File: config.mk
export PLATFORM = ihp-sg13g2
export DESIGN_NAME = user_obi_scratchpad
export DESIGN_NICKNAME = d
export VERILOG_FILES = /design/src/rtl/user_obi_scratchpad.sv
export SDC_FILE = /design/constraint.sdc
export NUM_CORES = 2
export LEC_CHECK = 0
export BUFFER_PORTS_ARGS = -buffer_cell sg13g2_buf_4
export CAP_MARGIN = 20
export CORE_AREA = 17 17 570 573
export CTS_CLUSTER_SIZE = 5
export DETAILED_ROUTE_END_ITERATION = 6
export DIE_AREA = 0 0 587 590
export PLACE_DENSITY_LB_ADDON = 0.2
export SYNTH_ARGS = -nofsm -noshare
export SYNTH_HDL_FRONTEND = slang
export SYNTH_SLANG_ARGS = --single-unit
export TNS_END_PERCENT = 10
File: constraint.sdc
create_clock -name clk_i -period 2.65 [get_ports clk_i]
set_input_delay 0.1325 -clock clk_i [delete_from_list [all_inputs] [get_ports clk_i]]
set_output_delay 0.1325 -clock clk_i [all_outputs]
set_load 0.02 [all_outputs]
File: src/rtl/user_obi_scratchpad.sv
// user_obi_scratchpad
//   OBI subordinate backed by a flop-based word memory. Every accepted
//   request gets exactly one response, a fixed Latency cycles after its
//   grant, in grant order. Addresses outside [BaseAddr, BaseAddr+NumWords*4)
//   get an error response and never touch the memory.
//
// Ports
//   clk_i, rst_ni      clock, asynchronous active-low reset
//   req_i              address-phase request
//   addr_i             byte address (bits [1:0] ignored)
//   we_i               1 = write, 0 = read
//   be_i               byte enables (writes only)
//   wdata_i            write data
//   aid_i              request ID
//   gnt_o              address-phase grant (combinational)
//   rvalid_o           response valid, one-cycle pulse (registered)
//   rdata_o            read data, 0 for writes and errors (registered)
//   rid_o              response ID (registered)
//   err_o              error response (registered)
module user_obi_scratchpad #(
  parameter int unsigned           AddrWidth = 32,
  parameter int unsigned           DataWidth = 32,
  parameter int unsigned           IdWidth   = 1,
  parameter int unsigned           NumWords  = 64,
  parameter logic [AddrWidth-1:0]  BaseAddr  = 32'h2000_1000,
  parameter int unsigned           Latency   = 1,
  parameter int unsigned           MaxTrans  = 2
) (
  input  logic                   clk_i,
  input  logic                   rst_ni,
  input  logic                   req_i,
  input  logic [AddrWidth-1:0]   addr_i,
  input  logic                   we_i,
  input  logic [DataWidth/8-1:0] be_i,
  input  logic [DataWidth-1:0]   wdata_i,
  input  logic [IdWidth-1:0]     aid_i,
  output logic                   gnt_o,
  output logic                   rvalid_o,
  output logic [DataWidth-1:0]   rdata_o,
  output logic [IdWidth-1:0]     rid_o,
  output logic                   err_o
);

  localparam int unsigned IdxW = $clog2(NumWords);
  localparam int unsigned BeW  = DataWidth / 8;
  localparam int unsigned CntW = 3;

  // Address decode
  logic [AddrWidth-1:0] offset;
  logic                 in_range;
  logic [IdxW-1:0]      idx;

  assign offset   = addr_i - BaseAddr;
  assign in_range = (offset < AddrWidth'(NumWords * 4));
  assign idx      = offset[2 +: IdxW];

  // Outstanding tracking and grant
  logic [CntW-1:0] cnt_q;
  logic [CntW-1:0] cnt_eff;
  logic            accept;

  // The response retiring this cycle already frees its slot, so a new
  // grant can coincide with rvalid_o even when the counter is at MaxTrans.
  assign cnt_eff = cnt_q - {{(CntW-1){1'b0}}, rvalid_o};
  assign gnt_o   = req_i && rst_ni && (cnt_eff < CntW'(MaxTrans));
  assign accept  = req_i && gnt_o;

  always_ff @(posedge clk_i or negedge rst_ni) begin
    if (!rst_ni) begin
      cnt_q <= '0;
    end else begin
      cnt_q <= cnt_q + {{(CntW-1){1'b0}}, accept} - {{(CntW-1){1'b0}}, rvalid_o};
    end
  end

  // Word memory
  logic [DataWidth-1:0] mem_q [NumWords];

  always_ff @(posedge clk_i or negedge rst_ni) begin
    if (!rst_ni) begin
      for (int unsigned w = 0; w < NumWords; w++) begin
        mem_q[w] <= '0;
      end
    end else if (accept && we_i && in_range) begin
      for (int unsigned b = 0; b < BeW; b++) begin
        if (be_i[b]) begin
          mem_q[idx][8*b +: 8] <= wdata_i[8*b +: 8];
        end
      end
    end
  end

  // Response pipeline. Write and error responses enter with zero data, so
  // the write flag does not need to travel down the stages.
  logic [Latency-1:0]   pipe_valid;
  logic [Latency-1:0]   pipe_err;
  logic [IdWidth-1:0]   pipe_id   [Latency];
  logic [DataWidth-1:0] pipe_data [Latency];

  logic [DataWidth-1:0] rd_word;
  logic [IdWidth-1:0]   rd_id;

  // Sampling mem_q before its update gives a same-cycle read the old value.
  always_comb begin
    rd_word = '0;
    rd_id   = '0;
    if (accept) begin
      rd_id = aid_i;
      if (!we_i && in_range) begin
        rd_word = mem_q[idx];
      end
    end
  end

  always_ff @(posedge clk_i or negedge rst_ni) begin
    if (!rst_ni) begin
      pipe_valid <= '0;
      pipe_err   <= '0;
      for (int unsigned i = 0; i < Latency; i++) begin
        pipe_id[i]   <= '0;
        pipe_data[i] <= '0;
      end
    end else begin
      pipe_valid[0] <= accept;
      pipe_err[0]   <= accept && !in_range;
      pipe_id[0]    <= rd_id;
      pipe_data[0]  <= rd_word;
      for (int unsigned i = 1; i < Latency; i++) begin
        pipe_valid[i] <= pipe_valid[i-1];
        pipe_err[i]   <= pipe_err[i-1];
        pipe_id[i]    <= pipe_id[i-1];
        pipe_data[i]  <= pipe_data[i-1];
      end
    end
  end

  assign rvalid_o = pipe_valid[Latency-1];
  assign err_o    = pipe_err[Latency-1];
  assign rid_o    = pipe_id[Latency-1];
  assign rdata_o  = pipe_data[Latency-1];

endmodule

# Word-level counts from Yosys, hierarchy flattened
# Index checks and enable logic that the tools add are counted.
[word_totals]
regBits = 2086
in_bits = 73
output_inout_bits = 36
elab_cells = 113
[classes]
n_addsub = 4
n_lt_le_gt_ge = 4
n_mux = 25
bitwise = 1
reduce_logical = 10
[ops]
columns = ["operator", "count"]
rows = [
  ["$mux W2048", 7],
  ["$bwmux W2048", 4],
  ["$demux W32 S6", 4],
  ["$bmux W32 S6", 1],
  ["$mux W32", 5],
  ["$lt A32 B9 Y1 const B", 1],
  ["$sub A32 B30 Y32 const B", 1],
  ["$mux W24", 1],
  ["$mux W16", 1],
  ["$logic_and A1 B1 Y1", 8],
  ["$mux W8", 1],
  ["$ge A7 B7 Y1 const B", 1],
  ["$lt A7 B1 Y1 const B", 1],
  ["$not A6 Y7", 1],
  ["$sub A3 B1 Y3", 2],
  ["$add A3 B1 Y3", 1],
  ["$lt A3 B2 Y1 const B", 1],
  ["$logic_not A1 Y1", 2],
  ["$mux W1", 1],
]

# Depth between registers and ports, before layout
[logic_depth]
depth_word = 17
ltp_mapped = 11
depth_no_buf = 6

# Worst setup path after synthesis
# OpenSTA, ideal clock, no wires.
[synth_timing]
path_kind = "flip-flop to flip-flop"
from = "register pipe_valid (netlist: rvalid_o)"
to = "register mem_q[868] (netlist bit)"
setup_time_ns = 0.118
t_arrival_ns = 1.406
required_time_ns = 2.532
slack_ns = 1.126
stages_incl_launch_ff = 11
n_path_buf = 4
period_less_slack_ns = 1.524
path_cell_list = "dfrbpq_1 > nor2b_1 > xnor2_1 > nor2_2 > buf_8 > and4_2 > buf_16 > buf_16 > nand3_1 > buf_8 > mux2_1"
[synth_between]
elab_chain_cells = 6
[synth_lines]
columns = ["item", "line", "rtl"]
rows = [
  ["start, declared", "95", "logic [Latency-1:0] pipe_valid;"],
  ["start signal, assigned by index", "129", "pipe_valid[i] <= pipe_valid[i-1];"],
  ["$sub A3 B1 Y3", "64", "assign cnt_eff = cnt_q - {{(CntW-1){1'b0}}, rvalid_o};"],
  ["$lt A3 B2 Y1", "65", "assign gnt_o = req_i && rst_ni && (cnt_eff < CntW'(MaxTrans));"],
  ["$logic_and A1 B1 Y1", "65", ""],
  ["net gnt_o", "37", "output logic gnt_o,"],
  ["$logic_and A1 B1 Y1", "66", "assign accept = req_i && gnt_o;"],
  ["$logic_and A1 B1 Y1 (2 in series)", "84", "end else if (accept && we_i && in_range) begin"],
  ["end signal, assigned by index", "87", "mem_q[idx][8*b +: 8] <= wdata_i[8*b +: 8];"],
  ["end, declared", "77", "logic [DataWidth-1:0] mem_q [NumWords];"],
]
# The timed path passes the listed nets, and every way through them passes these cells.
# A chain may end at the register's enable or synchronous reset.

# Final worst setup path
[layout_timing]
from = "register pipe_valid (netlist: rvalid_o)"
to = "register mem_q[552] (netlist bit)"
[layout_between]
elab_chain_cells = 6
[layout_lines]
columns = ["item", "line"]
rows = [
  ["$sub A3 B1 Y3", "64"],
  ["$lt A3 B2 Y1", "65"],
  ["$logic_and A1 B1 Y1", "65"],
  ["$logic_and A1 B1 Y1", "66"],
  ["$logic_and A1 B1 Y1 (2 in series)", "84"],
]
# Every way passes these cells.

==> metrics <==
final antenna-violating net count=0; # clock sinks=2086; Buffers on Ports=106; mean post-synth cell area=25.3 sq um; kind of cell adding the most delay to the critical path=simple AND/OR/NAND/NOR gates; failing checks=max-fanout violations; status=finished with violations; skew final=0.0143 ns; worst reg2reg path depth=9; final net count=8506; Tcrit/Tclk final=88.0%; WP buf/inv=3; reg2reg setup slack=0.32 ns; sequence of cells on the critical path=nor2b_1, xnor2_1, nor2_2, buf_1, and4_2, buf_1, buf_1, nand2_1, mux2_1; register area share after synthesis=56.1%; Pre-antenna DRT Iters=6; Slew Viols, Final=0; Mapped Cells=7213; width of the die=587 microns; CP required=2.99 ns; clock latency on the worst-skew pair=0.47 ns; unrepaired setup endpoints after global routing=false; synthesis-stage register bit count=2086; post-synthesis simple-gate area fraction=3.66%; Ys Warns=1; cell-internal power=72.5 mW; GP Congestion=0.499; first-pass GRT wire length=610000 microns; n_taps=0; Total Routing Usage GR=15.5%; Final WS setup=0.319 ns; FMAX=429 MHz; DP HPWL=312000 microns; final setup TNS=0 ns; Remaining DRCs=0; Slew Limit Headroom=67.2%; CP max stage delay=0.49 ns; critical path depth=9; H-tree depth=6; HP Class=in -> reg; wire per inst=50.7 microns; Vias=66300; startpoint type of the worst setup path=register; logic gate share of total power=3.1%; pin count of the biggest net entering global routing=17; Compound-Gate Fraction of Synth Area=5.34%; Net Count, Synth=7286; largest family of logic cells by synthesized area=multiplexers; io pins=109; worst hold slack=0.128 ns; Leakage=7950 nW; slowest stage cell, crit path=nand2_1; Cell Area, Synth=182000 sq um; crit path max fanout=8; pre-CTS WS=0.115 ns; CP Capture Type=register; crit path DAT=2.67 ns; mux contribution to synthesized area=27.9%; Die Y=590 microns; count of cell types in the netlist=35; worst-margin pin slew=0.821 ns; Max VDD drop=0.00989 V; xor and xnor area share after synthesis=0.0318%; hold path depth=4; min Tclk post-route=2.33 ns; vias in the first global route=69600; core area=305000 sq um; CP endpoint=mem_q[552]; share of layout cells above drive strength 1=11.2%; pins over their fanout limit=1; Critical path origin=rvalid_o; final hold viol count=0; critical path class=reg -> reg; gr ovfl total=0; Iteration-0 DRC Markers=4699; row cnt=146; final WL=429000 microns; Initial Util=59.8%; Reg-to-Reg Start=rvalid_o; CTS tree=done; area grow syn2layout=13.8%; Worst R2R End=mem_q[552]; clock power share=47.3%; Sw Ratio=15.8%; full die area=346000 sq um; CP most frequent cell=buf_1; Reg clk slew, reported paths=0.02 ns; worst-case clock buffer depth=4; Vias/cell=7.84; sequential power share=49.6%; pwr dens=415 nW/um^2; # Max-Cap Violations=0; root buffer cell=buf_16; Final setup viols=0; CTS buffer count=499; initial antenna violation count=6; antenna cells=0; sw power=13.6 mW
==> Yosys cell counts <==
library cell	number	share of area (%)
nand4_1	8	0.048
a221oi_1	170	1.4
nor3_1	16	0.080
buf_1	284	1.1
inv_2	1	0.0040
xnor2_1	4	0.032
nand2_1	222	0.88
nand3_1	128	0.64
a21oi_1	177	0.88
nand2b_1	39	0.19
and4_1	25	0.20
buf_4	197	1.6
nor2b_1	31	0.15
inv_1	14	0.042
and3_1	9	0.063
o21ai_1	153	0.76
mux4_1	192	4.0
and2_1	45	0.22
buf_2	163	0.81
dfrbpq_1	2086	56
nor2_2	30	0.18
or2_1	12	0.060
nor3_2	25	0.22
a21o_1	65	0.45
and4_2	4	0.036
or4_1	3	0.024
buf_8	229	3.0
or3_1	3	0.021
nand3b_1	11	0.077
a22oi_1	317	1.9
nor2_1	115	0.46
nor4_1	13	0.078
buf_16	20	0.50
nor4_2	2	0.024
mux2_1	2400	24
==> placed cells by master, fill, tap and decap left out, types with 29 or more instances in the layout <==
cell           instances
a21o_1                65
a21oi_1              177
a221oi_1             170
a22oi_1              317
and2_1                45
buf_1               1216
buf_16               529
buf_2                180
buf_4                152
buf_8                 29
dfrbpq_1            2086
dlygate4sd3_1         36
mux2_1              2400
mux4_1               192
nand2_1              222
nand2b_1              39
nand3_1              128
nor2_1               115
nor2_2                30
nor2b_1               31
o21ai_1              153
==> metrics by stage <==
| stage | cell area [sq um] | utilization (%) | power [mW] | std cells |
|---|---|---|---|---|
| 6_report | 208000 | 68.1 | 86.1 | 8463 |
| 5_1_grt | 208000 | 68.1 | 87.3 | 8463 |
| 4_1_cts | 208000 | 68.1 | 85.9 | 8463 |
| 3_5_place_dp | 183000 | 60.0 | 45.6 | 7896 |
| 3_3_place_gp | 183000 | 60.0 | 45.6 | 7896 |
| 2_1_floorplan | 182000 | - | 44.3 | 7213 |
==> sequential cells by signal, summed over array words and instances (netlist names) <==
signal and count:
cnt_q 3, err_o 1, mem_q 2048, rvalid_o 1
rid_o 1, rdata_o 32
==> kinds of logic (layout without fill, tap and decap cells) <==
| family | count (synthesis) | after routing |
|---|---|---|
| xor gates and xnor gates | 4 | 4 |
| AOI/OAI and AO/OA | 882 | 882 |
| and+or+nand+nor | 741 | 741 |
| muxes | 2592 | 2592 |
| DFF | 2086 | 2086 |
| buffers and inverters | 908 | 2158 |
==> routing by layer <==
metal	vias to the layer above	GRT usage, %	wire (microns)
Metal1	30700	-	-
Metal2	33300	35.7	205000
Metal3	2228	26.1	200000
Metal4	93	1.02	22200
Metal5	-	0.101	1400
==> power groups by stage <==
stage,combinational [mW],clock (mW),sequential (mW)
after floorplan,1.29,0,43.0
after global placement,2.58,0,43.0
after detailed placement,2.61,0,43.0
after CTS,2.66,40.5,42.7
after global routing,2.85,41.8,42.7
final,2.71,40.7,42.7
==> layout make-up <==
class	count	area (sq um)
Clock buffer	530	24000
Clock inverter	1	5.44
Fill cell	12300	97400
Inverter	15	83.5
Multi-Input combinational cell	4219	67300
Sequential cell	2086	102000
Timing Repair Buffer	1612	13900
==> what timing repair did <==
action,CTS,global route
gates resized for setup,0,0
hold buffers,36,0
endpoints found under the hold margin,550,0
setup buffers,0,0
==> worst min-delay path: cells and delay by family <==
kind	cells	cell delay (ns)
buffers and inverters	2	0.25
AND/OR/NAND/NOR	2	0.14
==> worst min-delay path by stage <==
stage               startpoint           to  slack, ns
floorplan                aid_i        rid_o       0.22
global placement      cnt_q[2]     cnt_q[2]       0.27
CTS                     rst_ni     rvalid_o       0.03
finish                  rst_ni     rvalid_o       0.13
global route           be_i[1]  mem_q[2030]       0.07
detailed placement    cnt_q[2]     cnt_q[2]       0.28
(Power assumes the default switching activity.)
